[config.mk]
export PLATFORM = asap7
export DESIGN_NAME = uart_frame_packer_flat
export DESIGN_NICKNAME = d
export VERILOG_FILES = /design/src/rtl/uart_frame_packer_if.sv /design/src/rtl/uart_frame_packer.sv /design/src/flat_wrapper.sv
export SDC_FILE = /design/constraint.sdc
export NUM_CORES = 1
export LEC_CHECK = 0
export BUFFER_PORTS_ARGS = -buffer_cell BUFx2_ASAP7_75t_R
export CAP_MARGIN = 20
export CORE_AREA = 0.5 0.5 10.3 11.5
export CORNER = TC
export CTS_CLUSTER_DIAMETER = 15
export DETAILED_ROUTE_END_ITERATION = 8
export DIE_AREA = 0 0 10.8 12
export GPL_TIMING_DRIVEN = 0
export HOLD_SLACK_MARGIN = 10.0
export PLACE_DENSITY = 0.74
export RECOVER_POWER = 100
export SLEW_MARGIN = 5
export SYNTH_ARGS = -nofsm -noshare
export SYNTH_HDL_FRONTEND = slang
export SYNTH_SLANG_ARGS = --single-unit
export TNS_END_PERCENT = 100
[constraint.sdc]
# times in ps, capacitances in fF
create_clock -name CLK -period 280 [get_ports CLK]
set_input_delay 14 -clock CLK [delete_from_list [all_inputs] [get_ports CLK]]
set_output_delay 14 -clock CLK [all_outputs]
set_load 1 [all_outputs]
[src/rtl/uart_frame_packer_if.sv]
// Byte-stream input and frame output bundle for uart_frame_packer.
// The master side feeds payload bytes and watches the frame strobe;
// the slave side is the packer itself.
`timescale 1ns/1ps
interface uart_frame_packer_if #(
    parameter int BYTE_SIZE      = 8,
    parameter int FULL_DATA_SIZE = 40
) ();
    logic [BYTE_SIZE-1:0]      in_byte;
    logic                      in_byte_valid;
    logic                      in_last;
    logic                      in_byte_ready;
    logic [FULL_DATA_SIZE-1:0] full_data;
    logic                      out_valid;
    logic                      busy;

    modport master (
        output in_byte, in_byte_valid, in_last,
        input  in_byte_ready, full_data, out_valid, busy
    );

    modport slave (
        input  in_byte, in_byte_valid, in_last,
        output in_byte_ready, full_data, out_valid, busy
    );
endinterface

[src/rtl/uart_frame_packer.sv]
// uart_frame_packer: gathers payload bytes from a valid/ready stream and
// packs them into {header, len, payload..., xor checksum}. The frame is
// strobed into uart_tx, then the packer holds off for a fixed gap so the
// transmitter finishes shifting before the next frame can be launched.
`timescale 1ns/1ps
module uart_frame_packer #(
    parameter int                FULL_DATA_SIZE   = 40,
    parameter int                BYTE_SIZE        = 8,
    parameter logic [BYTE_SIZE-1:0] HEADER_BYTE   = 8'h00,
    parameter int                OUT_VALID_CYCLES = 2,
    parameter int                TX_GAP_CYCLES    = 1000
) (
    input logic              CLK,
    input logic              RST,
    uart_frame_packer_if.slave bus
);

    localparam int NBYTES        = FULL_DATA_SIZE / BYTE_SIZE;
    localparam int PAYLOAD_BYTES = NBYTES - 3;
    localparam int CNT_W         = $clog2(PAYLOAD_BYTES + 1);
    localparam int GAP_W         = $clog2(TX_GAP_CYCLES + 1);
    localparam int OV_W          = $clog2(OUT_VALID_CYCLES + 1);

    typedef enum logic [1:0] {
        COLLECT = 2'd0,
        LAUNCH  = 2'd1,
        GAP     = 2'd2
    } state_t;

    state_t state;
    state_t state_next;

    logic [CNT_W-1:0]          count;
    logic [BYTE_SIZE-1:0]      payload [PAYLOAD_BYTES];
    logic [FULL_DATA_SIZE-1:0] full_data_q;
    logic [OV_W-1:0]           ov_cnt;
    logic [GAP_W-1:0]          gap_cnt;

    logic                      accept;
    logic                      frame_done;
    logic [FULL_DATA_SIZE-1:0] frame_next;
    logic [BYTE_SIZE-1:0]      frame_len;
    logic [BYTE_SIZE-1:0]      frame_chk;
    logic [BYTE_SIZE-1:0]      frame_slot;

    // A byte lands when offered while collecting; it closes the frame if
    // flagged last or if it fills the final payload slot.
    always_comb begin
        accept     = bus.in_byte_valid & (state == COLLECT) & ~RST;
        frame_done = accept & (bus.in_last | (count == CNT_W'(PAYLOAD_BYTES - 1)));
    end

    // Build the frame as it would look with the incoming byte already in its
    // slot, so the closing edge can register it with the right len and chk.
    always_comb begin
        frame_next = '0;
        frame_slot = '0;
        frame_len  = BYTE_SIZE'(count) + BYTE_SIZE'(1);
        frame_chk  = frame_len;
        frame_next[FULL_DATA_SIZE-1 -: BYTE_SIZE]           = HEADER_BYTE;
        frame_next[FULL_DATA_SIZE-1-BYTE_SIZE -: BYTE_SIZE] = frame_len;
        for (int i = 0; i < PAYLOAD_BYTES; i++) begin
            frame_slot = (count == CNT_W'(i)) ? bus.in_byte : payload[i];
            frame_next[FULL_DATA_SIZE-1-(i+2)*BYTE_SIZE -: BYTE_SIZE] = frame_slot;
            frame_chk = frame_chk ^ frame_slot;
        end
        frame_next[BYTE_SIZE-1:0] = frame_chk;
    end

    // State register; reset aborts whatever frame is in progress.
    always_ff @(posedge CLK) begin
        if (RST) begin
            state <= COLLECT;
        end else begin
            state <= state_next;
        end
    end

    // Next-state and handshake outputs; ready is withheld during reset.
    always_comb begin
        state_next        = state;
        bus.in_byte_ready = (state == COLLECT) & ~RST;
        bus.out_valid     = (state == LAUNCH);
        bus.busy          = (state != COLLECT);
        bus.full_data     = full_data_q;
        case (state)
            COLLECT: if (frame_done)               state_next = LAUNCH;
            LAUNCH:  if (ov_cnt <= OV_W'(1))       state_next = GAP;
            GAP:     if (gap_cnt <= GAP_W'(1))     state_next = COLLECT;
            default:                               state_next = COLLECT;
        endcase
    end

    // Payload capture, frame register and the strobe/gap down-counters.
    always_ff @(posedge CLK) begin
        if (RST) begin
            count       <= '0;
            full_data_q <= '0;
            ov_cnt      <= '0;
            gap_cnt     <= '0;
            for (int i = 0; i < PAYLOAD_BYTES; i++) begin
                payload[i] <= '0;
            end
        end else begin
            case (state)
                COLLECT: begin
                    if (accept) begin
                        for (int i = 0; i < PAYLOAD_BYTES; i++) begin
                            if (count == CNT_W'(i)) begin
                                payload[i] <= bus.in_byte;
                            end
                        end
                        count <= count + CNT_W'(1);
                        if (frame_done) begin
                            full_data_q <= frame_next;
                            ov_cnt      <= OV_W'(OUT_VALID_CYCLES);
                        end
                    end
                end
                LAUNCH: begin
                    ov_cnt <= ov_cnt - OV_W'(1);
                    if (state_next == GAP) begin
                        gap_cnt <= GAP_W'(TX_GAP_CYCLES);
                    end
                end
                GAP: begin
                    gap_cnt <= gap_cnt - GAP_W'(1);
                    if (state_next == COLLECT) begin
                        count <= '0;
                        for (int i = 0; i < PAYLOAD_BYTES; i++) begin
                            payload[i] <= '0;
                        end
                    end
                end
                default: begin
                    count <= '0;
                end
            endcase
        end
    end

endmodule
[src/flat_wrapper.sv]
// flat-port wrapper written by rule: the top's interface ports become plain ports
module uart_frame_packer_flat 
#(
    parameter int                FULL_DATA_SIZE   = 40,
    parameter int                BYTE_SIZE        = 8,
    parameter logic [BYTE_SIZE-1:0] HEADER_BYTE   = 8'h00,
    parameter int                OUT_VALID_CYCLES = 2,
    parameter int                TX_GAP_CYCLES    = 1000
)
  (CLK, RST, bus_in_byte, bus_in_byte_valid, bus_in_last, bus_in_byte_ready, bus_full_data, bus_out_valid, bus_busy);
  uart_frame_packer_if #(.BYTE_SIZE(BYTE_SIZE), .FULL_DATA_SIZE(FULL_DATA_SIZE)) bus_i ();
  input logic CLK;
  input logic RST;
  input wire logic [$bits(bus_i.in_byte)-1:0] bus_in_byte;
  input wire logic [$bits(bus_i.in_byte_valid)-1:0] bus_in_byte_valid;
  input wire logic [$bits(bus_i.in_last)-1:0] bus_in_last;
  output wire logic [$bits(bus_i.in_byte_ready)-1:0] bus_in_byte_ready;
  output wire logic [$bits(bus_i.full_data)-1:0] bus_full_data;
  output wire logic [$bits(bus_i.out_valid)-1:0] bus_out_valid;
  output wire logic [$bits(bus_i.busy)-1:0] bus_busy;
  assign bus_i.in_byte = bus_in_byte;
  assign bus_i.in_byte_valid = bus_in_byte_valid;
  assign bus_i.in_last = bus_in_last;
  assign bus_in_byte_ready = bus_i.in_byte_ready;
  assign bus_full_data = bus_i.full_data;
  assign bus_out_valid = bus_i.out_valid;
  assign bus_busy = bus_i.busy;
  uart_frame_packer #(.FULL_DATA_SIZE(FULL_DATA_SIZE), .BYTE_SIZE(BYTE_SIZE), .HEADER_BYTE(HEADER_BYTE), .OUT_VALID_CYCLES(OUT_VALID_CYCLES), .TX_GAP_CYCLES(TX_GAP_CYCLES)) u_core (.CLK(CLK), .RST(RST), .bus(bus_i));
endmodule
==> metrics list, run 1 <==
* Number of placement rows: 40
* Synth cell types: 31
* Proportion of total power due to net switching: 0.287
- Top cell by count, worst path: BUFx2_ASAP7_75t_R
- Relative contribution of combinational cells to total power: 0.253
- Final #Nets: 472
- Critical path launch point: u_core.count[1]
- TritonCTS clock tree: done
* Biggest area consumer among synthesized cells: DFFHQNx1_ASAP7_75t_R
* Area of the die: 130 µm²
* CTS buffer count: 9
* Via-to-Cell Ratio: 6.40
* WP depth: 8
- Horizontal die dimension: 10.8 µm
- After detailed routing, the average wire length per cell comes to 1.65 µm.
- Most repeated cell in the gate-level netlist after synthesis: INVx1_ASAP7_75t_R
* Worst R2R Setup Slack: 10 ps
- Global routing usage summed across all routing layers: 0.0870
- Data on the critical path is required at its endpoint by 331 ps.
- Leak: 0.0503 µW
- The count of cells in the finished layout, fillers not included, comes to 544.
- Yosys attributes the largest share of cell area to DFFHQNx1_ASAP7_75t_R (38%), INVx1_ASAP7_75t_R (6.3%), OA211x2_ASAP7_75t_R (6.2%), AO21x1_ASAP7_75t_R (6.0%), AND3x1_ASAP7_75t_R (5.4%).
- For this run, the number of Yosys warnings is 1.
- Routed M2 length: 356 µm
- CTS H-tree depth: 3
- The repair_antennas step left the layout with diodes totalling 0.
* Clock latency on the worst-skew pair: 62 ps
- Clock power share: 0.285
* Post-Synthesis Mean Instance Area: 0.121 µm²
* M3 wire length: 429 µm
- Net switching power: 178 µW
- In the routed design, unresolved DRC markers number 0.
- Skew final: 4.25 ps
- Commonest register cell after synthesis: DFFHQNx1_ASAP7_75t_R
- Violation count after the first detailed-routing iteration: 63
- In this design, the stage delay of the slowest critical-path cell is 49 ps.
* Kind of cell adding the most delay to the critical path: buffers and inverters
* Number of fillers in the final layout: 556
- On the critical path, the stage with the largest delay is an instance of DFFHQNx1_ASAP7_75t_R.
* Sort of element at the start of the critical path: register
- STA puts the critical path data arrival time at 321 ps.
- Classification of the worst-slack hold path: in2reg
- In this run the deepest clock path goes through 2 buffers.
* Post-layout util: 0.519
- Power density cells: 11,400 mW/mm²
- Global-route wire length before repair: 1.44 mm
- Of all flip-flops after synthesis, the portion carrying an async set or reset was 0.
- Cell-internal power: 443 µW
- Sink Count: 59
* Maximum fanout encountered on the critical timing path: 10
- Of the synthesized area, sequential elements account for 0.382.
- Derived from the worst setup path, the maximum achievable clock frequency is 3700 MHz.
- The detail route stage leaves a number of antenna-violating nets equal to 0.
- P&R area growth vs syn: 21.2%
* Destination of the critical timing path: u_core.ov_cnt[0]
* Run status: complete, no violations
- The final-report max-slew violation count is 0.
- Number of instances in the synthesized netlist: 372
* Placer's final routability congestion estimate: 0.567
* Slew at the pin closest to its max-slew limit: 64.5 ps
- The worst setup path is of the reg2reg kind.
* Commonest cells in the netlist: INVx1_ASAP7_75t_R (65), DFFHQNx1_ASAP7_75t_R (59), AO21x1_ASAP7_75t_R (31)
- Of the post-synthesis cell area, the dominant cell type holds 0.382.
* Ratio of cells with drive above 1 in the final layout: 0.397
- Unrepaired setup endpoints after global routing: false
* Post-route minimum period: 270 ps
- The hold violation total from the final report is 0.
* Remaining Overflow, GRT: 0
- The total area inside the core boundary comes to 105 µm².
- In this run the tool buffered the top-level ports with 39 buffer cells.
* Post-Synthesis Cell Area: 45.0 µm²
* Overall routed net length: 896 µm
* Min Hold Slack: 12.3 ps
- Critical Path End Type: register
- The initial utilization of the core area, before any placement, comes to 0.428.
* Number of detailed-routing iterations run before antenna repair: 4
- The worst register-to-register path has a depth of 8.
* Number of top-level pins: 55
* Largest net degree at the start of global routing: 11
* Post-CTS clock slew at the launch and capture registers of the worst setup and hold paths: 20 ps
- Sequential power share: 0.462
- In this run the clock root is driven by a BUFx4_ASAP7_75t_R.
- In this run, synthesis produced a sequential element count of 59.
- Worst flop-to-flop path endpoint: u_core.ov_cnt[0]
* Max-capacitance violation count: 0
- Summing over every cut layer, the via total after detailed routing is 3,479.
* Cell count after placement: 503
* Worst ir drop on vdd: 0.00393 V
- Tightest slew margin relative to the limit: 0.798
- Buffer and inverter count on the worst path: 5
* Die Y-Extent: 12 µm
- In this run the critical register-to-register path is launched from u_core.count[1].
* Final number of setup-violating endpoints: 0
- In the finished design, the share of the clock period the worst path needs comes to 0.966.
* Worst-path cell chain: BUFx2, AND2x2, OA21x2, BUFx6f, BUFx3, OR3x1, BUFx2, INVx1
* Detailed placer's ending HPWL: 650 µm
- Vias in the first global route: 3,166
- Detail Route M4 WL: 83 µm
cells by family (layout without fill, tap and decap cells):
family          after synthesis  in the layout  share of synthesized area
flops                        59             59                      0.382
simple gates                 99             99                      0.200
xor+xnor                      6              6                     0.0214
other cells                   1             13                   0.000972
buf+inv                     100            180                      0.126
compound gates              107            107                      0.269
registers in the layout (all words and copies together), names as in the netlist:
| signal | flops |
|---|---|
| u_core.bus.full_data | 27 |
| u_core.payload | 16 |
| u_core.gap_cnt | 10 |
| u_core.count | 2 |
| u_core.ov_cnt | 2 |
| u_core.state | 2 |
layout by cell type, fill, tap and decap left out, types with 4 or more instances in the layout:
cell	instances
AND3x1_ASAP7_75t_R	27
BUFx4f_ASAP7_75t_R	5
OA211x2_ASAP7_75t_R	24
BUFx3_ASAP7_75t_R	11
DFFHQNx1_ASAP7_75t_R	58
BUFx2_ASAP7_75t_R	85
AND2x2_ASAP7_75t_R	13
NAND2x1_ASAP7_75t_R	20
OR3x1_ASAP7_75t_R	17
TIELOx1_ASAP7_75t_R	13
OAI21x1_ASAP7_75t_R	6
AOI21x1_ASAP7_75t_R	9
NOR2x1_ASAP7_75t_R	11
INVx1_ASAP7_75t_R	64
OA21x2_ASAP7_75t_R	15
BUFx4_ASAP7_75t_R	9
AO21x1_ASAP7_75t_R	31
AO21x2_ASAP7_75t_R	4
AOI211x1_ASAP7_75t_R	10
metrics by stage:
| step | power [µW] | setup TNS [ps] | instance area [µm²] | setup slack (ps) |
|---|---|---|---|---|
| final | 621 | 0 | 54.5 | 9.53 |
| after global routing | 639 | 0 | 54.5 | 1.23 |
| after CTS | 615 | 0 | 53.9 | 0.0798 |
| after detailed placement | 440 | -212 | 50.7 | -18.3 |
| after global placement | 438 | -182 | 50.7 | -14.1 |
| after floorplan | 412 | 0 | 45.5 | 4.18 |
cell type report:
class	count	area, µm²	area share
Timing Repair Buffer	65	4.86	0.0890
Tap cell	80	2.33	0.0428
Clock inverter	1	0.0729	0.00134
Clock buffer	14	1.46	0.0267
Buffer	34	2.78	0.0511
Sequential cell	59	17.2	0.316
Multi-Input combinational cell	212	22.3	0.409
Tie cell	13	0.569	0.0104
Inverter	66	2.93	0.0537
worst reg2reg max path, stage by stage, from the launching register on:
cell	delay, ps
DFFHQNx1_ASAP7_75t_R	49
BUFx2_ASAP7_75t_R	31
AND2x2_ASAP7_75t_R	34
OA21x2_ASAP7_75t_R	34
BUFx6f_ASAP7_75t_R	23
BUFx3_ASAP7_75t_R	29
OR3x1_ASAP7_75t_R	33
BUFx2_ASAP7_75t_R	19
INVx1_ASAP7_75t_R	7
worst min path at each step:
stage	start	endpoint	slack [ps]	depth (start not counted)
2_1_floorplan	bus_in_byte[0]	u_core.payload[0][0]	33	2
4_1_cts	bus_in_byte[0]	u_core.payload[0][0]	11	4
6_report	bus_in_byte[0]	u_core.payload[0][0]	12	4
3_5_place_dp	RST	u_core.ov_cnt[0]	40	3
3_3_place_gp	RST	u_core.ov_cnt[0]	40	3
5_1_grt	bus_in_byte[0]	u_core.payload[0][0]	12	4
power groups by stage:
stage                     logic, µW  registers [µW]  clock network [µW]
final                           157             287                 177
after global routing            165             288                 186
after CTS                       150             287                 178
after detailed placement        142             297                   0
after global placement          141             297                   0
after floorplan                 116             296                   0
routing by layer:
metal	global-route usage	share of wire
M2	0.205	0.40
M3	0.167	0.48
M4	0.0209	0.093
M5	0.0342	0.027
M6	0	0.0022
M7	0	0
repair_timing:
| action | 4_1_cts | 5_1_grt |
|---|---|---|
| endpoints found under the hold margin | 40 | 0 |
| endpoints found under the setup margin | 22 | 22 |
| setup buffers | 4 | 5 |
| hold buffers | 17 | 0 |
| pin swaps | 2 | 1 |
| gates resized for setup | 1 | 5 |
Note: power is estimated with default switching activity, not from simulation.
==> inputs of run 2 (changes only) <==
--- a/config.mk
+++ b/config.mk
@@ -5,17 +5,21 @@
 export SDC_FILE = /design/constraint.sdc
 export NUM_CORES = 1
 export LEC_CHECK = 0
+export ABC_AREA = 1
 export BUFFER_PORTS_ARGS = -buffer_cell BUFx2_ASAP7_75t_R
 export CAP_MARGIN = 20
-export CORE_AREA = 0.5 0.5 10.3 11.5
+export CELL_PAD_IN_SITES_DETAIL_PLACEMENT = 1
+export CELL_PAD_IN_SITES_GLOBAL_PLACEMENT = 2
+export CORE_AREA = 0.5 0.5 12.2 13.5
 export CORNER = TC
 export CTS_CLUSTER_DIAMETER = 15
 export DETAILED_ROUTE_END_ITERATION = 8
-export DIE_AREA = 0 0 10.8 12
+export DIE_AREA = 0 0 12.7 14
 export GPL_TIMING_DRIVEN = 0
 export HOLD_SLACK_MARGIN = 10.0
-export PLACE_DENSITY = 0.74
+export PLACE_DENSITY = 0.84
 export RECOVER_POWER = 100
+export SKIP_CTS_REPAIR_TIMING = 1
 export SLEW_MARGIN = 5
 export SYNTH_ARGS = -nofsm -noshare
 export SYNTH_HDL_FRONTEND = slang
==> run 2 against run 1 <==
Compared with the run above: flip-flop and latch count did not move; combinational power rose by 43%; cell count rose by 9.0%; core utilization fell by 13 points.
==> metrics list, run 2 <==
- The run finished with clean final reports.
- The biggest area contributor in the post-synthesis netlist is DFFHQNx1_ASAP7_75t_R.
- Die Y-Extent: 14 µm (+17%)
- The final sum of negative setup slack is 0 ps (unchanged).
* Power density cells: 12,400 mW/mm² (+8.4%)
- Post-CTS clock slew at the launch and capture registers of the worst setup and hold paths: 20 ps (about the same)
- Via-to-Cell Ratio: 5.62 (-12%)
- The final period demand of the worst path came to 271 ps (+0.634 ps).
- The highest achievable clock rate is 3690 MHz (-0.23%).
- The number of design-rule violations left by the first detailed-router iteration came to 68 (+7.9%).
* Global routing usage summed across all routing layers: 0.0699 (-0.0171)
- The fraction of layout cells with a size suffix above 1 came to 0.370 (-0.0263).
* Post-layout util: 0.388 (-0.132)
* Syn. warnings: 1 (unchanged)
* Worst flop-to-flop path endpoint: u_core.payload[0][4]
* CTS buffer count: 9 (unchanged)
- Sort of element at the start of the critical path: register
- Sorting the synthesized cells by how often they occur yields INVx1_ASAP7_75t_R (69), DFFHQNx1_ASAP7_75t_R (59), NAND2x1_ASAP7_75t_R (53).
- Among all flip-flop cells after synthesis, the most frequent one is DFFHQNx1_ASAP7_75t_R.
* Number of antenna diodes: 0 (unchanged)
- Area share of the largest cell type after synthesis: 0.357 (-0.0255)
- The clock tree buffer depth was 2 (unchanged).
- The net switching power of the design came to 224 µW (+25%).
* Worst-path cell chain: BUFx6f, NAND2x2, NOR2x2, NAND2x2, OAI21x1, BUFx6f, AOI21x1, BUFx6f, NAND2x1, NAND2x1
- The average routed wire per standard cell was 1.65 µm (about the same).
- The number of storage elements in the synthesis netlist came to 59 (unchanged).
* Max-capacitance violation count: 0 (unchanged)
- TritonCTS built the clock tree.
* Number of instances in the synthesized netlist: 409 (+9.9%)
- Number of placement rows: 48 (+20%)
- Clock latency on the worst-skew pair: 61 ps (about the same)
- Antenna violation net count after detailed routing: 0 (unchanged)
- The hold violation total from the final report came to 0 (unchanged).
- Sink Count: 59 (unchanged)
- The CTS H-tree depth is 3 (unchanged).
* Number of fillers in the final layout: 992 (+78%)
- Smallest setup slack after layout: 8.89 ps (-0.634 ps)
- The number of failing setup endpoints in the final timing report came to 0 (unchanged).
- The weighted congestion reported at the end of routability-driven placement came to 0.523 (-7.6%).
* P&R area growth vs syn: 21.1%
* Post-layout instance area: 58.3 µm² (+7.0%)
- Effective utilization at floorplan: 0.320 (-0.108)
* Most common cell after layout, fill and taps aside: BUFx2_ASAP7_75t_R
- Post-Synthesis Cell Area: 48.2 µm² (+7.1%)
- Yosys attributes the largest share of cell area to DFFHQNx1_ASAP7_75t_R (36%), NAND2x1_ASAP7_75t_R (9.6%), OA21x2_ASAP7_75t_R (8.7%), NOR2x1_ASAP7_75t_R (6.9%), INVx1_ASAP7_75t_R (6.3%).
* Clock power share: 0.279 (-0.006)
- The clock skew after layout is 3.54 ps (-0.711 ps).
- The largest net degree at the start of global routing is 11 (unchanged).
* Detailed placer's ending HPWL: 752 µm (+16%)
- Synth cell types: 29 (-6.5%)
- The final net count came to 505 (+7.0%).
* Max FFs per register: 27 (unchanged)
* Remaining Overflow, GRT: 0 (unchanged)
* Global-route wire length before repair: 1.57 mm (+9.4%)
- Proportion of register bits with asynchronous set or reset after synthesis: 0 (unchanged)
* Top cell by count, worst path: BUFx6f_ASAP7_75t_R
- The area used by multi-input combinational logic was 25.5 µm² (+14%).
- Slew Viols, Final: 0 (unchanged)
- Critical setup path kind: reg2reg
- CP Data Arrival Time: 320 ps (-2 ps)
- CTS placed an instance of BUFx4_ASAP7_75t_R at the clock tree root.
- The setup slack of the most critical reg-to-reg path came to 9 ps (about the same).
- Overall routed net length: 976 µm (+8.9%)
- Number of detailed-routing iterations run before antenna repair: 2 (-2)
* Placed standard-cell area: 54.4 µm² (+7.4%)
* Post-route DRC violation count: 0 (unchanged)
- Sequential cell area: 17.2 µm² (about the same)
- The worst setup path is captured at a register.
* Slew at the pin closest to its max-slew limit: 76.7 ps (+12.2 ps)
* Relative contribution of combinational cells to total power: 0.312 (+0.059)
- Beginning of the worst register-to-register path: u_core.state[1]
- The switching power as a share of total power is 0.310 (+0.0234).
- Worst setup slack before clock tree synthesis: -26.4 ps (-8.11 ps)
* Tightest slew margin relative to the limit: 0.760 (-0.0380)
- The peak supply drop is 0.00272 V (-31%).
- For this design, the slowest cell found on the critical path is DFFHQNx2_ASAP7_75t_R.
- The via count of the first global-routing pass came to 3,391 (+7.1%).
- The worst hold path begins at bus_in_byte[1].
- The share of total power in sequential cells was 0.408 (-0.054).
- Classification of the worst-slack hold path: in2reg
- The die area is 178 µm² (+37%).
- Worst Hold Depth: 5 (+1)
* Core Footprint: 150 µm² (+43%)
- The die boundary width was 12.7 µm (+18%).
- The post-route fraction of the period consumed by the critical path was 0.968 (+0.00227).
- Vias after detailed routing: 3,332 (-4.2%)
- Cell-internal power: 497 µW (+12%)
- Endpoint of the worst hold path: u_core.payload[0][9]
* Required time at the worst-slack endpoint: 329 ps (-2 ps)
- The I/O pin total was 55 (unchanged).
- The number of cells on the worst reg-to-reg path is 10 (+2).
- The part of the Yosys area used for sequential elements is 0.357 (-0.0255).
- Worst path max stage delay: 69 ps (+20 ps)
- Maximum fanout encountered on the critical timing path: 9 (-1)
* Most repeated cell in the gate-level netlist after synthesis: INVx1_ASAP7_75t_R
* PortBufs: 40 (+2.6%)
* Leak: 0.0523 µW (+4.0%)
- In the layout the commonest cells are BUFx2_ASAP7_75t_R (72), INVx1_ASAP7_75t_R (69), DFFHQNx1_ASAP7_75t_R (57), NAND2x1_ASAP7_75t_R (52), OA21x2_ASAP7_75t_R (41).
* Min Hold Slack: 7.73 ps (-4.61 ps)
- Post-Synthesis Mean Instance Area: 0.118 µm² (-2.6%)
run 2: per-stage QoR:
step                      instances  power [µW]
final                           593         721
after floorplan                 421         478
after CTS                       572         709
after global placement          557         512
after global routing            593         744
after detailed placement        557         515
run 2: power by group through the flow:
stage,Combinational (µW),Sequential [µW],Clock [µW]
2_1_floorplan,175,303,0
3_3_place_gp,207,304,0
3_5_place_dp,210,305,0
4_1_cts,210,295,203
5_1_grt,238,295,211
6_report,225,294,201
run 2: area by class of cell:
class                      instances  share of cell area
buffer                            30              0.0430
sequential                        59               0.295
clock buffer                      15              0.0300
tap                               96              0.0480
timing repair buffer              61              0.0822
tie                               13             0.00975
multi-input combinational        247               0.436
inverter                          72              0.0555
run 2: how the worst max path moves through the flow:
stage | from | endpoint | cells past startpoint
6_report | u_core.state[1] | u_core.payload[0][4] | 10
5_1_grt | u_core.count[1] | u_core.payload[0][7] | 9
4_1_cts | u_core.state[1] | u_core.payload[0][6] | 8
3_5_place_dp | u_core.state[1] | u_core.payload[0][6] | 8
3_3_place_gp | u_core.state[1] | u_core.payload[0][5] | 8
2_1_floorplan | u_core.state[1] | u_core.payload[0][0] | 8
run 2: cells by family after synthesis:
| kind of cell | Yosys count | share of synthesized area |
|---|---|---|
| simple gates | 127 | 0.246 |
| other cells | 1 | 0.000908 |
| buf+inv | 102 | 0.118 |
| flops | 59 | 0.357 |
| compound gates | 111 | 0.248 |
| xor+xnor | 9 | 0.0300 |
run 2: critical path: cells and delay by family (launching register included):
| family | cells | cell delay, ps |
|---|---|---|
| buffers and inverters | 3 | 77 |
| AO/OA/AOI/OAI | 2 | 30 |
| AND/OR/NAND/NOR | 5 | 78 |
| flip-flops | 1 | 69 |
run 2: per-layer routing:
metal	GRT usage	wire length (µm)
M7	0	0
M6	0	0
M5	0.0268	32
M4	0.0197	36
M3	0.150	509
M2	0.142	399
==> inputs of run 3 (changes only) <==
--- a/config.mk
+++ b/config.mk
@@ -7,7 +7,6 @@
 export LEC_CHECK = 0
 export ABC_AREA = 1
 export BUFFER_PORTS_ARGS = -buffer_cell BUFx2_ASAP7_75t_R
-export CAP_MARGIN = 20
 export CELL_PAD_IN_SITES_DETAIL_PLACEMENT = 1
 export CELL_PAD_IN_SITES_GLOBAL_PLACEMENT = 2
 export CORE_AREA = 0.5 0.5 12.2 13.5
@@ -17,7 +16,7 @@
 export DIE_AREA = 0 0 12.7 14
 export GPL_TIMING_DRIVEN = 0
 export HOLD_SLACK_MARGIN = 10.0
-export PLACE_DENSITY = 0.84
+export PLACE_DENSITY = 0.88
 export RECOVER_POWER = 100
 export SKIP_CTS_REPAIR_TIMING = 1
 export SLEW_MARGIN = 5
==> run 3 against run 2 <==
Compared with the run above: clock skew up 0.45 ps; sequential share of layout area is 0.42 points lower; global-route usage fell by 0.19 points; non-clock buffer count down 3; clock power is 51% higher; die area unchanged; hold slack better by 3.0 ps; via count up 0.27%; critical path depth unchanged; critical path type unchanged.
==> metrics list, run 3 (synthesis gave the netlist of run 2 again) <==
- The peak supply drop is 0.00297 V (+9.2%).
- Core Footprint: 150 µm² (unchanged)
- Cell count after placement: 557 (unchanged)
* Worst setup slack before clock tree synthesis: -23.2 ps (+3.20 ps)
- The flip-flop count of the largest register after layout came to 27 (unchanged).
* CTS H-tree depth: 3 (unchanged)
- The non-filler instance count after layout came to 591 (-0.34%).
- The power per cell area came to 13,800 mW/mm² (+12%).
- Critical Path End Type: register
- Ratio of cells with drive above 1 in the final layout: 0.372 (+0.00150)
* Most frequent cells in the layout: BUFx2_ASAP7_75t_R (73), INVx1_ASAP7_75t_R (68), DFFHQNx1_ASAP7_75t_R (57), NAND2x1_ASAP7_75t_R (52), OA21x2_ASAP7_75t_R (41)
- Clock latency on the worst-skew pair: 62 ps (about the same)
* CTS buffer count: 9 (unchanged)
- The DRC violation count after routing came to 0 (unchanged).
* Total area of multi-input combinational cells: 25.5 µm² (about the same)
- Sink Count: 59 (unchanged)
- The max-capacitance violation count was 0 (unchanged).
- Relative to the synthesized area, the layout overhead comes to 22.8%.
- Number of fillers in the final layout: 969 (-2.3%)
- The floorplan row count is 48 (unchanged).
* Slew at the pin closest to its max-slew limit: 76.9 ps (+0.169 ps)
* Post-route minimum period: 272 ps (+0.708 ps)
* Final #Nets: 502 (-0.59%)
- The average routed wire per standard cell came to 1.59 µm (-3.3%).
- Die Y-Extent: 14 µm (unchanged)
* Skew final: 3.99 ps (+0.446 ps)
* Area of the die: 178 µm² (unchanged)
- M4 Resource Use GR: 0.0201 (+0.000447)
- The via density per instance is 5.65 (+0.61%).
- Required time at the worst-slack endpoint: 329 ps (about the same)
- In this run the most used layer during global routing was M3.
- The largest net degree at the start of global routing came to 12 (+1).
* M2 capacity usage during global routing: 0.140 (-0.00204)
* TritonCTS clock tree: done
* Vias after detailed routing: 3,341 (+0.27%)
- Maximum fanout encountered on the critical timing path: 9 (unchanged)
- The total detailed-routing wirelength came to 941 µm (-3.6%).
- The M3 track demand over resource came to 0.146 (-0.00485).
* Maximum clock frequency: 3680 MHz (-0.26%)
- Vias in the first global route: 3,331 (-1.8%)
* Run status: complete, no violations
* Antenna violation net count after detailed routing: 0 (unchanged)
* Detailed placer's ending HPWL: 734 µm (-2.4%)
- PortBufs: 40 (unchanged)
* Critical setup path kind: reg2reg
- Number of top-level pins: 55 (unchanged)
* Sequential cell area: 17.2 µm² (unchanged)
* Horizontal die dimension: 12.7 µm (unchanged)
* Critical path launch point: u_core.state[1]
* Most common cell after layout, fill and taps aside: BUFx2_ASAP7_75t_R
- Global-route wire length before repair: 1.55 mm (-1.3%)
- Tightest slew margin relative to the limit: 0.760 (about the same)
- Leak: 0.0537 µW (+2.6%)
- Post-CTS clock slew at the launch and capture registers of the worst setup and hold paths: 21 ps (about the same)
* Cell at the root of the clock tree: BUFx4_ASAP7_75t_R
* Effective utilization at floorplan: 0.320 (unchanged)
* Number of antenna diodes: 0 (unchanged)
* Startpoint of the worst hold path: bus_in_byte[0]
- The worst setup path is launched from a register.
- The number of failing setup endpoints in the final timing report was 0 (unchanged).
* Violation count after the first detailed-routing iteration: 39 (-43%)
* Smallest setup slack after layout: 8.19 ps (-0.708 ps)
- Remaining Overflow, GRT: 0 (unchanged)
- The post-route fraction of the period consumed by the critical path is 0.971 (+0.00253).
- CP Data Arrival Time: 321 ps (about the same)
- The overall power of the completed layout came to 817 µW (+13%).
- Buffers from clock root to sink, at most: 2 (unchanged)
- The final-report max-slew violation count is 0 (unchanged).
- The weighted congestion reported at the end of routability-driven placement is 0.536 (+2.4%).
- Setup TNS Final: 0 ps (unchanged)
- Global routing usage summed across all routing layers: 0.0681 (-0.00187)
- The hold violation total from the final report came to 0 (unchanged).
- Number of detailed-routing iterations run before antenna repair: 4 (+2)
* Beginning of the worst register-to-register path: u_core.state[1]
- The tightest min-delay check is of the in2reg type.
[run 3: metal layers]
layer  share of wire  wire length (µm)
M6                 0                 0
M2              0.41               382
M5             0.031                29
M7                 0                 0
M4             0.048                45
M3              0.51               484
[run 3: critical path: stages (launching register included)]
cell and delay (ps):
DFFHQNx2_ASAP7_75t_R 68, BUFx6f_ASAP7_75t_R 25, NAND2x2_ASAP7_75t_R 18, NOR2x2_ASAP7_75t_R 22, NAND2x2_ASAP7_75t_R 17, OAI21x1_ASAP7_75t_R 13
BUFx6f_ASAP7_75t_R 27, AOI21x1_ASAP7_75t_R 17, BUFx6f_ASAP7_75t_R 25, NAND2x1_ASAP7_75t_R 12, NAND2x1_ASAP7_75t_R 11
[run 3: path summary, 6_finish.rpt]
check                                  end  slack, ps  cells after the start
hold reg to reg   u_core.bus.full_data[15]         55                      1
setup reg to reg      u_core.payload[0][3]          8                     10
setup / recovery      u_core.payload[0][3]          8                     10
hold / removal        u_core.payload[0][8]         11                      5
[run 3: final cells by class]
cell class / count / share of cell area
multi-input cells: 247 / 0.430
flip-flops and latches: 59 / 0.291
repair buffers: 58 / 0.0761
inverters: 72 / 0.0549
well taps: 96 / 0.0473
clock buffers: 15 / 0.0466
plain buffers: 30 / 0.0424
tie cells: 13 / 0.00961
clock inverters: 1 / 0.00172
[run 3: metrics by stage]
| stage | hold WS [ps] | util | area (µm²) |
|---|---|---|---|
| floorplan | 29.9 | - | 48.7 |
| global placement | 34.5 | 0.362 | 54.4 |
| detailed placement | 33.8 | 0.362 | 54.4 |
| CTS | -34.7 | 0.381 | 57.3 |
| global route | 10.6 | 0.393 | 59.2 |
| finish | 10.7 | 0.393 | 59.2 |
[run 3: where the power goes]
part / internal [µW] / leakage [µW] / switching (µW)
logic: 100 / 0.0363 / 119
registers: 281 / 0.0132 / 12.4
clock network: 202 / 0.00410 / 102
